===== src/rtl/alu_pipe_pkg.sv =====
// Shared definitions for the pipelined ALU: opcode encoding and status-flag layout.
// Latency: n/a (types and constants only).
// Backpressure: n/a.
package alu_pipe_pkg;

  typedef enum logic [2:0] {
    OP_ADD = 3'b000,
    OP_SUB = 3'b001,
    OP_AND = 3'b010,
    OP_OR  = 3'b011,
    OP_XOR = 3'b100,
    OP_SHL = 3'b101,
    OP_SHR = 3'b110,
    OP_CLR = 3'b111
  } alu_op_e;

  // Status flags travel together from the compute stage to the output register.
  typedef struct packed {
    logic carry;
    logic zero;
    logic ovf;
  } alu_flags_t;

  localparam int FLAGS_W = $bits(alu_flags_t);

endpackage


===== src/rtl/alu_pipe_core.sv =====
// Combinational ALU: op, A, B -> result and carry/zero/ovf flags, modulo 2^WIDTH.
// Latency: 0 cycles (pure combinational).
// Backpressure: none; the caller decides when the result is captured.
// Ports: op_i opcode, a_i/b_i operands, result_o result, flags_o status flags.
module alu_pipe_core
  import alu_pipe_pkg::*;
#(
  parameter int WIDTH = 8
) (
  input  alu_op_e          op_i,
  input  logic [WIDTH-1:0] a_i,
  input  logic [WIDTH-1:0] b_i,
  output logic [WIDTH-1:0] result_o,
  output alu_flags_t       flags_o
);

  // One extra bit catches the carry-out of ADD and the borrow of SUB.
  logic [WIDTH:0] sum_w;
  logic [WIDTH:0] diff_w;

  always_comb begin
    sum_w    = {1'b0, a_i} + {1'b0, b_i};
    diff_w   = {1'b0, a_i} - {1'b0, b_i};
    result_o = '0;
    flags_o  = '0;
    case (op_i)
      OP_ADD: begin
        result_o      = sum_w[WIDTH-1:0];
        flags_o.carry = sum_w[WIDTH];
        // Signed overflow: like-signed operands produce a differently-signed sum.
        flags_o.ovf   = (a_i[WIDTH-1] == b_i[WIDTH-1]) && (sum_w[WIDTH-1] != a_i[WIDTH-1]);
      end
      OP_SUB: begin
        result_o      = diff_w[WIDTH-1:0];
        flags_o.carry = diff_w[WIDTH];
        // Signed overflow: unlike-signed operands and the difference flips sign from A.
        flags_o.ovf   = (a_i[WIDTH-1] != b_i[WIDTH-1]) && (diff_w[WIDTH-1] != a_i[WIDTH-1]);
      end
      OP_AND: result_o = a_i & b_i;
      OP_OR:  result_o = a_i | b_i;
      OP_XOR: result_o = a_i ^ b_i;
      OP_SHL: begin
        result_o      = {a_i[WIDTH-2:0], 1'b0};
        flags_o.carry = a_i[WIDTH-1];
      end
      OP_SHR: begin
        result_o      = {1'b0, a_i[WIDTH-1:1]};
        flags_o.carry = a_i[0];
      end
      default: result_o = '0;
    endcase
    flags_o.zero = (result_o == '0);
  end

endmodule


===== src/rtl/alu_pipe.sv =====
// Two-stage valid/ready ALU pipeline with an accumulator that can replace operand A.
// Latency: accept-to-out_valid exactly 2 cycles when not stalled.
// Backpressure: holds up to 2 transactions while out_ready=0; in_ready falls when both stages are full.
// Ports: clk/rst (sync, active-high); in_valid/in_ready/a/b/op/acc_mode upstream;
//        out_valid/out_ready/result/carry/zero/ovf downstream.
module alu_pipe
  import alu_pipe_pkg::*;
#(
  parameter int WIDTH = 8  // legal 4..32
) (
  input  logic             clk,
  input  logic             rst,
  input  logic             in_valid,
  output logic             in_ready,
  input  logic [WIDTH-1:0] a,
  input  logic [WIDTH-1:0] b,
  input  logic [2:0]       op,
  input  logic             acc_mode,
  output logic             out_valid,
  input  logic             out_ready,
  output logic [WIDTH-1:0] result,
  output logic             carry,
  output logic             zero,
  output logic             ovf
);

  // Stage 1: registered operands.
  logic             s1_valid_q, s1_valid_d;
  logic [WIDTH-1:0] s1_a_q, s1_a_d;
  logic [WIDTH-1:0] s1_b_q, s1_b_d;
  alu_op_e          s1_op_q, s1_op_d;
  logic             s1_acc_q, s1_acc_d;

  // Stage 2: registered result, plus the accumulator written alongside it.
  logic             out_valid_q, out_valid_d;
  logic [WIDTH-1:0] result_q, result_d;
  alu_flags_t       flags_q, flags_d;
  logic [WIDTH-1:0] acc_q, acc_d;

  logic             s2_advance;
  logic             accept;
  logic [WIDTH-1:0] op_a;
  logic [WIDTH-1:0] core_result;
  alu_flags_t       core_flags;

  assign s2_advance = !out_valid_q || out_ready;
  assign in_ready   = !s1_valid_q || s2_advance;
  assign accept     = in_valid && in_ready;

  // The accumulator is written at compute time, so a back-to-back acc_mode
  // transaction sitting in S1 already sees its predecessor's result.
  assign op_a = s1_acc_q ? acc_q : s1_a_q;

  alu_pipe_core #(.WIDTH(WIDTH)) u_core (
    .op_i     (s1_op_q),
    .a_i      (op_a),
    .b_i      (s1_b_q),
    .result_o (core_result),
    .flags_o  (core_flags)
  );

  always_comb begin
    s1_valid_d  = s1_valid_q;
    s1_a_d      = s1_a_q;
    s1_b_d      = s1_b_q;
    s1_op_d     = s1_op_q;
    s1_acc_d    = s1_acc_q;
    out_valid_d = out_valid_q;
    result_d    = result_q;
    flags_d     = flags_q;
    acc_d       = acc_q;

    if (accept) begin
      s1_valid_d = 1'b1;
      s1_a_d     = a;
      s1_b_d     = b;
      s1_op_d    = alu_op_e'(op);
      s1_acc_d   = acc_mode;
    end else if (s2_advance) begin
      s1_valid_d = 1'b0;
    end

    // S2 only changes when it may advance, so result/flags hold during a stall.
    if (s2_advance) begin
      out_valid_d = s1_valid_q;
      if (s1_valid_q) begin
        result_d = core_result;
        flags_d  = core_flags;
        acc_d    = core_result;
      end
    end
  end

  always_ff @(posedge clk) begin
    if (rst) begin
      s1_valid_q  <= 1'b0;
      s1_a_q      <= '0;
      s1_b_q      <= '0;
      s1_op_q     <= OP_ADD;
      s1_acc_q    <= 1'b0;
      out_valid_q <= 1'b0;
      result_q    <= '0;
      flags_q     <= '0;
      acc_q       <= '0;
    end else begin
      s1_valid_q  <= s1_valid_d;
      s1_a_q      <= s1_a_d;
      s1_b_q      <= s1_b_d;
      s1_op_q     <= s1_op_d;
      s1_acc_q    <= s1_acc_d;
      out_valid_q <= out_valid_d;
      result_q    <= result_d;
      flags_q     <= flags_d;
      acc_q       <= acc_d;
    end
  end

  assign out_valid = out_valid_q;
  assign result    = result_q;
  assign carry     = flags_q.carry;
  assign zero      = flags_q.zero;
  assign ovf       = flags_q.ovf;

endmodule


===== config.mk =====
export PLATFORM = asap7
export DESIGN_NAME = alu_pipe
export DESIGN_NICKNAME = d
export VERILOG_FILES = /design/src/rtl/alu_pipe_pkg.sv /design/src/rtl/alu_pipe_core.sv /design/src/rtl/alu_pipe.sv
export SDC_FILE = /design/constraint.sdc
export NUM_CORES = 1
export LEC_CHECK = 0
export ABC_AREA = 1
export ABC_CLOCK_PERIOD_IN_PS = 460
export BUFFER_PORTS_ARGS = -buffer_cell BUFx2_ASAP7_75t_R
export CAP_MARGIN = 20
export CORE_MARGIN = 1
export CORE_UTILIZATION = 55
export CORNER = BC
export DETAILED_ROUTE_END_ITERATION = 16
export HOLD_SLACK_MARGIN = 3.0
export PLACE_DENSITY = 0.77
export SLEW_MARGIN = 25
export SYNTH_ARGS = -nofsm -noshare
export SYNTH_HDL_FRONTEND = slang
export SYNTH_HIERARCHICAL = 1
export SYNTH_MINIMUM_KEEP_SIZE = 0
export SYNTH_SLANG_ARGS = --single-unit

===== constraint.sdc =====
# times in ps, capacitances in fF
create_clock -name clk -period 460 [get_ports clk]
set_input_delay 92 -clock clk [delete_from_list [all_inputs] [get_ports clk]]
set_output_delay 92 -clock clk [all_outputs]
set_load 5 [all_outputs]

After elaboration in Yosys (flattened, before gate mapping)
Index checks and enable logic that the tools add are counted.

word-level totals
  bits in registers = 33
  word-level logic and storage cells = 42
  output and inout bits = 13

cells by class
  $add $sub $neg = 2
  bitwise gates (word level) = 3
  reductions and logical operators = 11
  equality and inequality tests = 10
  muxes and demuxes = 6

operators with widths
  cell                  count
  $pmux W8 S7           1
  $add A8 B8 Y9         1
  $eq A3 B3 Y1 const B  3
  $sub A8 B8 Y9         1
  $and A8 B8 Y8         1
  $logic_not A8 Y1      1
  $mux W8               1
  $or A8 B8 Y8          1
  $xor A8 B8 Y8         1
  $eq A3 B2 Y1 const B  2
  $pmux W1 S4           1
  $eq A3 B1 Y1 const B  1
  $logic_and A1 B1 Y1   3
  $logic_not A3 Y1      1
  $ne A1 B1 Y1          3
  $logic_not A1 Y1      2
  $logic_or A1 B1 Y1    2
  $mux W1               2
  $pmux W1 S2           1
  $reduce_and A2 Y1     1
  $reduce_bool A2 Y1    1
  $eq A1 B1 Y1          1

Depth between registers and ports, before layout
Gate-level depths: netlist (run 1).

  depth after elaboration = 5
  gate-level depth with buffers = 19
  gate-level depth less buffers = 18

By module
Netlist (run 1), hierarchy kept.

modules (own cells, without submodules)
  module         area an instance (um^2)  times used  cells each  seq. area each (um^2)
  alu_pipe       24.917                   1           204         9.623
  alu_pipe_core  22.774                   1           224         0.000

Least setup slack after synthesis (run 1)
OpenSTA, ideal clock, no wires.

  path kind = register to register
  from = reg s1_acc_q
  to = reg flags_q (netlist bit zero)
  setup slack = 121.8 ps
  cell stages (with the launch flop) = 19
  data arrival time = 327.1 ps
  path buffers = 2
  setup time = 11.1 ps
  path through = DFFHQNx1 -> BUFx2 -> BUFx3 -> AO21x1 -> INVx1 -> FAx1 -> INVx1 -> FAx1 -> INVx1 -> NOR3x1 -> NOR2x1 -> NAND2x1 -> NOR3x1 -> NAND3x1 -> NOR2x2 -> NAND2x2 -> NOR2x2 -> OAI21x1 -> AOI21x1

RTL lines
  item                    RTL line         source
  start, declared         alu_pipe.sv:32   logic s1_acc_q, s1_acc_d;
  start signal, assigned  alu_pipe.sv:100  s1_acc_q <= 1'b0;
  start signal, assigned  alu_pipe.sv:110  s1_acc_q <= s1_acc_d;
  end signal, assigned    alu_pipe.sv:113  flags_q <= flags_d;
  end, declared           alu_pipe.sv:37   alu_flags_t flags_q, flags_d;

==> impl_metrics.sql, run 1 <==
INSERT INTO impl_metrics (metric_group, metric, value, unit) VALUES
('clock_tree', 'clock_tree_buf_depth', '2', ''),
('sta', 'worst_slew_margin_rel', '49.0', '%'),
('sta', 'timing.final.crit_period', '353', 'ps'),
('power', 'power.net_switching', '0.161', 'mW'),
('synthesis', 'synthesis.yosys.warnings', '33', ''),
('sta', 'slew_violations', '0', ''),
('setup_path', 'critical_path.max_fanout', '17', ''),
('floorplanning', 'dieHeight', '11.3', 'µm'),
('global_routing', 'grt_pass1_vias', '3094', ''),
('power', 'p_comb_share', '49.6', '%'),
('setup_path', 'worst-endpoint-required', '486', 'ps'),
('floorplanning', 'io-pin-count', '37', ''),
('routing', 'm3_wirelength', '411', 'µm'),
('synthesis', 'synthesis.instances', '428', ''),
('run', 'drv_cap', '0', ''),
('routing', 'drt_pass1_iterations', '4', ''),
('clock_tree', 'cts_buffers', '5', ''),
('global_routing', 'global_route_wire_length_before_repair', '1410', 'µm'),
('setup_path', 'cp_cell_sequence', 'BUFx3 > NOR2x1 > AO21x1 > NAND2x1 > INVx1 > FAx1 > INVx1 > FAx1 > INVx1 > NAND3x1 > NOR2x1 > NOR2x1 > NOR2x1 > OAI21x1 > NAND3x1 > NOR2x2 > OAI21x1 > AOI21x1', ''),
('synthesis', 'syn_nets', '456', ''),
('setup_path', 'r2r_slack', '107', 'ps'),
('clock_tree', 'clock_pin_slew_reported_for_the_worst_setup_and_hold_paths_after_clock_tree_synthesis', '24', 'ps'),
('power', 'clockPowerShare', '17.2', '%'),
('routing', 'final_antenna_violating_net_count', '0', ''),
('cells_and_area', 'final_net_count', '482', ''),
('routing', 'drc', '0', ''),
('synthesis', 'synth-adder-area-share', '2.26', '%'),
('run_status', 'run_status', 'finished, final reports clean', ''),
('synthesis', 'ys_seq_elements', '33', ''),
('cells_and_area', 'final_layout_size_suffix_gt1_share', '25.7', '%'),
('synthesis', 'mappedNetlistArea', '47.7', 'µm²'),
('floorplanning', 'area_of_the_die', '128', 'µm²'),
('worst_hold_path', 'timing.hold.worst_path_depth', '1', ''),
('cells_and_area', 'final_cell_area', '51.1', 'µm²'),
('place', 'placed_cell_area', '50.4', 'µm²'),
('power', 'power.sequential.fraction', '33.2', '%'),
('clock_tree', 'clockRootBuffer', 'BUFx2_ASAP7_75t_R', ''),
('setup_path', 'reg2reg_to', 'zero', ''),
('power', 'worst_ir_drop_vdd', '0.00183', 'V'),
('synthesis', 'share_of_the_synthesized_area_in_compound_gates_ao_oa_aoi_oai', '22.9', '%'),
('sta', 'timing.clock.skew', '2.77', 'ps'),
('synthesis', 'synth_top_area_share', '20.2', '%'),
('clock_tree', 'hold_buffers_post_cts', '0', ''),
('synthesis', 'seq_area_frac_synth', '20.2', '%'),
('synthesis', 'synth_flop_cell', 'DFFHQNx1_ASAP7_75t_R', ''),
('clock_tree', 'numClockSinks', '33', ''),
('clock_tree', 'htree_levels', '2', ''),
('clock_tree', 'cts.repair.resized', '0', ''),
('setup_path', 'path_common_cell', 'NOR2x1_ASAP7_75t_R', ''),
('sta', 'maxClockFrequency', '2830', 'MHz'),
('floorplanning', 'start_util', '56.3', '%'),
('sta', 'timing.final.hold_violations', '0', ''),
('floorplanning', 'die_width', '11.3', 'µm'),
('synthesis', 'synth_commonest_cells', 'INVx1_ASAP7_75t_R, OAI21x1_ASAP7_75t_R, NOR2x1_ASAP7_75t_R, NAND2x1_ASAP7_75t_R, DFFHQNx1_ASAP7_75t_R', ''),
('clock_tree', 'cts_tree', 'built', ''),
('synthesis', 'main_combinational_cell_family_by_area_after_synthesis', 'simple AND/OR/NAND/NOR gates', ''),
('synthesis', 'async_reset_ff_share', '0', '%'),
('global_routing', 'overflow', '0', ''),
('cells_and_area', 'layout-area-overhead-vs-synth', '7.06', '%'),
('worst_hold_path', 'worstHoldStart', 'ovf', ''),
('place', 'globalplace.congestion', '0.610', ''),
('routing', 'routed-via-count', '3298', ''),
('synthesis', 'syn-mean-instance-area', '0.111', 'µm²'),
('sta', 'fin_tns_setup', '0', 'ps'),
('global_routing', 'grt_max_degree', '41', ''),
('sta', 'timing.final.crit_share', '76.7', '%'),
('setup_path', 'worstReg2RegStart', 's1_acc_q', ''),
('setup_path', 'cp.arrival', '379', 'ps'),
('floorplanning', 'placement_rows', '34', ''),
('sta', 'rsz0062_at_grt', 'no', ''),
('routing', 'm2_length', '330', 'µm');
[placed cells by master (no fill, tap or decap), drive strengths merged]
master / instances
INV: 93
NOR2: 71
OAI21: 49
NAND2: 45
BUF: 45
DFFHQN: 33
AND2: 26
AOI21: 21
NAND3: 12
AO21: 10
NOR3: 10
XOR2: 8
AOI22: 7
OR4: 4
AND3: 4
FA: 4
OA21: 3
XNOR2: 2
OR2: 2
MAJ: 2
OAI22: 2
AO22: 1
AO221: 1
[flip-flops by register name, summed over array words and instances (netlist names)]
| name | count |
|---|---|
| out_valid | 1 |
| result | 8 |
| ovf | 1 |
| carry | 1 |
| s1_a_q | 8 |
| s1_valid_q | 1 |
| zero | 1 |
| s1_op_q | 3 |
| s1_acc_q | 1 |
| s1_b_q | 8 |
[through the flow]
step                cells  worst slack (ps)  util (%)  hold slack [ps]  total power, mW
floorplan             428               122         -             35.1            0.291
global placement      515               113      59.5             36.0            0.306
detailed placement    515               105      59.5             36.5            0.308
CTS                   523               108      60.2             37.1            0.369
global route          523              94.4      60.2             39.3            0.381
finish                523               107      60.2             36.8            0.368
[power by group through the flow]
| stage | Clock [mW] | Combinational (mW) | Sequential (mW) |
|---|---|---|---|
| after floorplan | 0 | 0.166 | 0.125 |
| after global placement | 0 | 0.180 | 0.126 |
| after detailed placement | 0 | 0.182 | 0.126 |
| after CTS | 0.0647 | 0.182 | 0.122 |
| after global routing | 0.0683 | 0.190 | 0.122 |
| final | 0.0633 | 0.182 | 0.122 |
[critical path, delay by kind of cell (launching register included)]
family / cells / cell delay (ps)
AOI/OAI and AO/OA: 4 / 63
buffers and inverters: 4 / 69
adders and majority gates: 2 / 47
and+or+nand+nor: 8 / 119
DFF: 1 / 39
[per-layer routing]
metal / global-route usage, % / vias up
M1: - / 1358
M2: 20.4 / 1759
M6: 0 / 0
M7: 0 / -
M4: 1.93 / 25
M5: 2.56 / 0
M3: 17.1 / 156
[layout make-up]
type,count,area (µm²),area share [%]
Inverter,92,4.07,7.97
Multi-Input combinational cell,284,32.0,62.6
Timing Repair Buffer,38,2.80,5.48
Clock buffer,7,0.554,1.09
Clock inverter,1,0.0729,0.143
Tap cell,68,1.98,3.88
Sequential cell,33,9.62,18.8
[worst max path at each step]
stage | start | endpoint | slack [ps]
floorplan | s1_acc_q | zero | 122
global placement | s1_acc_q | zero | 113
detailed placement | s1_acc_q | zero | 105
CTS | s1_acc_q | zero | 108
global route | s1_acc_q | zero | 94
finish | s1_acc_q | zero | 107
[logic make-up after synthesis]
family,after synthesis
buffers and inverters,111
AOI/OAI and AO/OA,94
and+or+nand+nor,174
DFF,33
adders and majority gates,6
xor gates and xnor gates,10
Note: power is estimated with default switching activity, not from simulation.
==> run 2, diff against run 1 <==
- ABC_CLOCK_PERIOD_IN_PS: 460 -> 360
- clock period: 460 -> 360 ps (I/O delays scaled with it)
==> run 2 against run 1 <==
Non-clock buffer count up 4. Die area unchanged. Largest power group unchanged. Setup slack got worse by 90 ps. Utilization is 0.84 points higher. Sequential power grew 28%. Largest cell class unchanged. Global-route usage is 0.36 points lower.
==> impl_metrics.sql, run 2 (same netlist as run 1, synthesis figures left out) <==
INSERT INTO impl_metrics (metric_group, metric, value, unit) VALUES
('run_status', 'run_status', 'finished, final reports clean', ''),
('routing', 'wl_per_cell', '1.53', 'µm'),
('sta', 'timing.final.crit_period', '343', 'ps'),
('setup_path', 'timing.reg2reg.worst_path_depth', '17', ''),
('place', 'placed_cell_area', '50.8', 'µm²'),
('floorplanning', 'start_util', '56.3', '%'),
('clock_tree', 'clock_tree_buf_depth', '2', ''),
('place', 'place_inst', '519', ''),
('power', 'worst_ir_drop_vdd', '0.00294', 'V'),
('global_routing', 'overflow', '0', ''),
('sta', 'worst_slew_margin_rel', '49.3', '%'),
('power', 'power.density', '9810', 'nW/µm²'),
('setup_path', 'reg2reg_to', 'zero', ''),
('setup_path', 'cp.arrival', '371', 'ps'),
('routing', 'routed-via-count', '3243', ''),
('sta', 'finalSetupViolations', '0', ''),
('floorplanning', 'placement_rows', '34', ''),
('setup_path', 'timing.setup.critical_path_class', 'flop to flop', ''),
('global_routing', 'grt_pass1_vias', '3120', ''),
('sta', 'fin_tns_setup', '0', 'ps'),
('setup_path', 'crit_start', 's1_acc_q', ''),
('cells_and_area', 'final_cell_area', '51.8', 'µm²'),
('setup_path', 'critPathCaptureType', 'flop', ''),
('cells_and_area', 'layout.cells.most_common', 'INVx1_ASAP7_75t_R', ''),
('clock_tree', 'cts_tree', 'built', ''),
('routing', 'drc', '0', ''),
('place', 'port_buffers', '36', ''),
('clock_tree', 'cts.repair.resized', '0', ''),
('place', 'globalplace.congestion', '0.595', ''),
('clock_tree', 'clkLatencyLatePin', '39', 'ps'),
('setup_path', 'timing.critical_path.to', 'zero', ''),
('floorplanning', 'placeableCoreArea', '84.8', 'µm²'),
('sta', 'maxClockFrequency', '2910', 'MHz'),
('routing', 'drt_pass1_iterations', '3', ''),
('routing', 'routed_wirelength', '808', 'µm'),
('cells_and_area', 'final_net_count', '486', ''),
('clock_tree', 'numClockSinks', '33', ''),
('sta', 'worst_slew_pin_slew', '162', 'ps'),
('sta', 'timing.clock.skew', '3.60', 'ps'),
('cells_and_area', 'mostFrequentLayoutCells', 'INVx1_ASAP7_75t_R, OAI21x1_ASAP7_75t_R, NOR2x1_ASAP7_75t_R', ''),
('clock_tree', 'clockRootBuffer', 'BUFx2_ASAP7_75t_R', ''),
('sta', 'rsz0062_at_grt', 'no', ''),
('place', 'place_ws', '19.9', 'ps'),
('cells_and_area', 'final_layout_size_suffix_gt1_share', '26.4', '%'),
('routing', 'final_antenna_violating_net_count', '0', ''),
('floorplanning', 'die_width', '11.3', 'µm'),
('cells_and_area', 'post_layout_nonfiller_instances', '527', ''),
('setup_path', 'worstReg2RegStart', 's1_acc_q', ''),
('setup_path', 'critical_path.max_fanout', '7', ''),
('floorplanning', 'dieHeight', '11.3', 'µm'),
('routing', 'drtIter0Drc', '44', ''),
('setup_path', 'r2r_slack', '17', 'ps'),
('sta', 'timing.final.hold_violations', '0', ''),
('sta', 'final_setup_slack_of_the_worst_path', '16.6', 'ps'),
('clock_tree', 'hold_buffers_post_cts', '0', ''),
('clock_tree', 'htree_levels', '2', ''),
('cells_and_area', 'layout-area-overhead-vs-synth', '8.56', '%'),
('floorplanning', 'area_of_the_die', '128', 'µm²'),
('global_routing', 'grt_max_degree', '41', ''),
('place', 'place_hpwl', '672', 'µm'),
('routing', 'post_detailed_route_via_to_cell_ratio', '6.15', ''),
('sta', 'timing.final.crit_share', '95.4', '%'),
('cells_and_area', 'fill_cells', '481', ''),
('setup_path', 'worst-endpoint-required', '387', 'ps'),
('global_routing', 'grt_util_all_layers', '8.27', '%'),
('sta', 'hold-worst-slack', '36.6', 'ps'),
('worst_hold_path', 'type_of_the_most_critical_hold_path', 'flop to flop', ''),
('run', 'drv_cap', '0', ''),
('floorplanning', 'io-pin-count', '37', ''),
('clock_tree', 'clock_pin_slew_reported_for_the_worst_setup_and_hold_paths_after_clock_tree_synthesis', '26', 'ps'),
('cells_and_area', 'final_util', '61.1', '%'),
('sta', 'slew_violations', '0', ''),
('power', 'total_power', '0.508', 'mW'),
('global_routing', 'global_route_wire_length_before_repair', '1360', 'µm'),
('clock_tree', 'cts_buffers', '5', ''),
('clock_tree', 'post_cts.repair.setup_buffers', '0', ''),
('setup_path', 'timing.critical_path.from_type', 'flop', ''),
('power', 'p_leak', '31.2', 'nW'),
('cells_and_area', 'insertedDiodeCount', '0', '');
run 2: cell types whose count changed in the layout (fill, tap and decap cells not counted):
| cell | before | now |
|---|---|---|
| BUFx3_ASAP7_75t_R | 2 | 6 |
| BUFx24_ASAP7_75t_R | 0 | 1 |
| BUFx2_ASAP7_75t_R | 42 | 41 |
run 2: final cells by class:
class | count | area (µm²) | area share (%)
Multi-Input combinational cell | 284 | 32.0 | 61.7
Sequential cell | 33 | 9.62 | 18.6
Inverter | 92 | 4.07 | 7.86
Timing Repair Buffer | 42 | 3.15 | 6.08
Tap cell | 68 | 1.98 | 3.83
Clock buffer | 7 | 0.919 | 1.77
Clock inverter | 1 | 0.0729 | 0.141
run 2: worst max-delay path, stage by stage, from the launching register on:
cell and delay (ps):
DFFHQNx1_ASAP7_75t_R 57, NOR2x1_ASAP7_75t_R 14, AO21x1_ASAP7_75t_R 29, NAND2x1_ASAP7_75t_R 17, INVx1_ASAP7_75t_R 11, FAx1_ASAP7_75t_R 22
INVx1_ASAP7_75t_R 14, FAx1_ASAP7_75t_R 26, INVx1_ASAP7_75t_R 18, NAND3x1_ASAP7_75t_R 22, NOR2x1_ASAP7_75t_R 16, NOR2x1_ASAP7_75t_R 17
NOR2x1_ASAP7_75t_R 11, OAI21x1_ASAP7_75t_R 14, NAND3x1_ASAP7_75t_R 12, NOR2x2_ASAP7_75t_R 9, OAI21x1_ASAP7_75t_R 8, AOI21x1_ASAP7_75t_R 13
run 2: how the worst min path moves through the flow:
stage	startpoint	endpoint	slack, ps	depth (start not counted)
after floorplan	carry	carry	35	1
after global placement	carry	carry	36	1
after detailed placement	carry	carry	36	1
after CTS	carry	carry	37	1
after global routing	carry	carry	39	1
final	carry	carry	37	1
run 2: routing by layer:
layer	wire (µm)	up-vias	GRT usage [%]	part of all wire [%]
M1	-	1367	-	-
M2	307	1696	18.6	38
M3	411	153	17.1	51
M4	64	27	2.06	7.9
M5	25	0	2.33	3.1
M6	0	0	0	0
M7	0	-	0	0
run 2: report_power, final:
part           switching [mW]  internal [mW]
logic                   0.149         0.0860
clock network          0.0529         0.0638
registers             0.00681          0.149
==> run 3, diff against run 2 <==
- CORE_ASPECT_RATIO: not set -> 0.9
==> run 3 against run 2 <==
Register-to-register slack about the same. Sequential share of layout area up 0.11 points. Clock skew is 0.63 ps lower. Design area shrank 0.56%. Critical path depth stayed put. Total power shrank 5.4%. Clock power shrank 24%. Routed wire length increased by 1.7%. Combinational power is essentially flat. First-iteration DRC count is 11% lower. Critical path type unchanged. Highest routed layer unchanged.
==> impl_metrics.sql, run 3 (same netlist as run 1, synthesis figures left out) <==
INSERT INTO impl_metrics (metric_group, metric, value, unit) VALUES
('global_routing', 'overflow', '0', ''),
('place', 'globalplace.congestion', '0.608', ''),
('clock_tree', 'clock_pin_slew_reported_for_the_worst_setup_and_hold_paths_after_clock_tree_synthesis', '24', 'ps'),
('clock_tree', 'numClockSinks', '33', ''),
('setup_path', 'critPathCaptureType', 'flop', ''),
('global_routing', 'grt_util_m2', '19.3', '%'),
('clock_tree', 'cts_buffers', '5', ''),
('routing', 'drc', '0', ''),
('sta', 'worst_slew_margin_rel', '48.2', '%'),
('floorplanning', 'area_of_the_die', '128', 'µm²'),
('routing', 'post_detailed_route_via_to_cell_ratio', '6.26', ''),
('place', 'port_buffers', '36', ''),
('cells_and_area', 'final_net_count', '487', ''),
('cells_and_area', 'final_util', '61.0', '%'),
('clock_tree', 'hold_buffers_post_cts', '0', ''),
('clock_tree', 'cts.repair.resized', '0', ''),
('setup_path', 'crit_slowest_cell', 'DFFHQNx1_ASAP7_75t_R', ''),
('clock_tree', 'clockRootBuffer', 'BUFx2_ASAP7_75t_R', ''),
('global_routing', 'gr-usage-m4', '3.04', '%'),
('floorplanning', 'io-pin-count', '37', ''),
('sta', 'fin_tns_setup', '0', 'ps'),
('setup_path', 'critical_path.n_buffers_inverters', '3', ''),
('global_routing', 'grt_max_degree', '34', ''),
('clock_tree', 'post_cts.repair.setup_buffers', '0', ''),
('routing', 'drt_pass1_iterations', '3', ''),
('sta', 'maxClockFrequency', '2910', 'MHz'),
('routing', 'routed-via-count', '3272', ''),
('routing', 'final_antenna_violating_net_count', '0', ''),
('run', 'drv_cap', '0', ''),
('floorplanning', 'placement_rows', '32', ''),
('clock_tree', 'clock_tree_buf_depth', '2', ''),
('cells_and_area', 'final_layout_size_suffix_gt1_share', '26.4', '%'),
('setup_path', 'cp_cell_sequence', 'NOR2x1 > AO21x1 > NAND2x1 > INVx1 > FAx1 > INVx1 > FAx1 > INVx1 > NAND3x1 > NOR2x1 > NOR2x1 > NOR2x1 > OAI21x1 > NAND3x1 > NOR2x2 > OAI21x1 > AOI21x1', ''),
('worst_hold_path', 'type_of_the_most_critical_hold_path', 'flop to flop', ''),
('cells_and_area', 'mostFrequentLayoutCells', 'INVx1_ASAP7_75t_R, OAI21x1_ASAP7_75t_R, NOR2x1_ASAP7_75t_R', ''),
('clock_tree', 'cts_tree', 'built', ''),
('setup_path', 'crit_path_max_incr_delay', '57', 'ps'),
('global_routing', 'global_route_wire_length_before_repair', '1400', 'µm'),
('sta', 'slew_violations', '0', ''),
('setup_path', 'path_common_cell', 'NOR2x1_ASAP7_75t_R', ''),
('sta', 'timing.final.hold_violations', '0', ''),
('floorplanning', 'placeableCoreArea', '84.4', 'µm²'),
('sta', 'timing.final.crit_share', '95.6', '%'),
('clock_tree', 'clkLatencyLatePin', '38', 'ps'),
('setup_path', 'timing.critical_path.max_delay_family', 'simple AND/OR/NAND/NOR gates', ''),
('power', 'p_leak', '31.0', 'nW'),
('sta', 'rsz0062_at_grt', 'no', ''),
('sta', 'finalSetupViolations', '0', ''),
('cells_and_area', 'layout-area-overhead-vs-synth', '7.95', '%'),
('global_routing', 'grt_util_all_layers', '8.26', '%'),
('floorplanning', 'start_util', '56.5', '%'),
('run_status', 'run_status', 'finished, final reports clean', ''),
('setup_path', 'cp.arrival', '371', 'ps'),
('cells_and_area', 'insertedDiodeCount', '0', ''),
('setup_path', 'timing.critical_path.from_type', 'flop', ''),
('global_routing', 'global_route.usage.m3', '16.0', '%'),
('routing', 'routed_wirelength', '822', 'µm'),
('power', 'power.density', '9330', 'nW/µm²'),
('sta', 'timing.final.crit_period', '344', 'ps'),
('setup_path', 'critical_path.max_fanout', '7', ''),
('setup_path', 'timing.setup.critical_path_class', 'flop to flop', ''),
('place', 'place_hpwl', '699', 'µm'),
('routing', 'wl_per_cell', '1.57', 'µm'),
('sta', 'worst_slew_pin_slew', '166', 'ps'),
('setup_path', 'worst-endpoint-required', '386', 'ps'),
('clock_tree', 'htree_levels', '2', ''),
('floorplanning', 'die_width', '11.8', 'µm'),
('global_routing', 'grt_pass1_vias', '3097', ''),
('global_routing', 'globalRoute.busiestLayer', 'M2', ''),
('routing', 'drtIter0Drc', '39', ''),
('power', 'worst_ir_drop_vdd', '0.00275', 'V'),
('cells_and_area', 'layout.cells.most_common', 'INVx1_ASAP7_75t_R', ''),
('sta', 'timing.clock.skew', '2.96', 'ps'),
('floorplanning', 'dieHeight', '10.8', 'µm');
run 3: cell types whose count changed in the layout (fill, tap and decap cells not counted):
cell                before  now
BUFx6f_ASAP7_75t_R       0    1
BUFx4f_ASAP7_75t_R       1    0
BUFx24_ASAP7_75t_R       1    0
BUFx12_ASAP7_75t_R       0    1
run 3: where the power goes:
group          internal, mW  switching (mW)  total (mW)
sequential            0.149         0.00683       0.156
clock                0.0390          0.0496      0.0886
combinational        0.0867           0.149       0.236
total                 0.275           0.205       0.480
run 3: cell type report:
cell class                      count  area, µm²
Clock buffer                        6      0.598
Clock inverter                      1     0.0729
Fill cell                         483       33.0
Inverter                           92       4.07
Multi-Input combinational cell    284       32.0
Sequential cell                    33       9.62
Tap cell                           64       1.87
Timing Repair Buffer               43       3.30
run 3: layer usage:
| metal | vias up | wire [µm] |
|---|---|---|
| M5 | 0 | 26 |
| M3 | 157 | 400 |
| M1 | 1368 | - |
| M4 | 29 | 74 |
| M2 | 1718 | 321 |
| M7 | - | 0 |
| M6 | 0 | 0 |
run 3: stage by stage:
step | hold slack [ps] | instance area, µm² | setup WS, ps | power [mW] | cells
after floorplan | 35.1 | 47.7 | 21.8 | 0.372 | 428
after global placement | 36.1 | 50.8 | 26.3 | 0.394 | 516
final | 36.4 | 51.5 | 15.8 | 0.480 | 523
after detailed placement | 36.3 | 50.8 | 20.7 | 0.397 | 516
after global routing | 37.5 | 51.5 | 0.0394 | 0.496 | 523
after CTS | 36.8 | 51.5 | 18.0 | 0.482 | 523
run 3: worst paths after layout:
| kind | slack [ps] | startpoint | to | cells past startpoint |
|---|---|---|---|---|
| max | 16 | s1_acc_q | zero | 17 |
| min | 36 | carry | carry | 1 |
| max reg2reg | 16 | s1_acc_q | zero | 17 |
| min reg2reg | 36 | carry | carry | 1 |
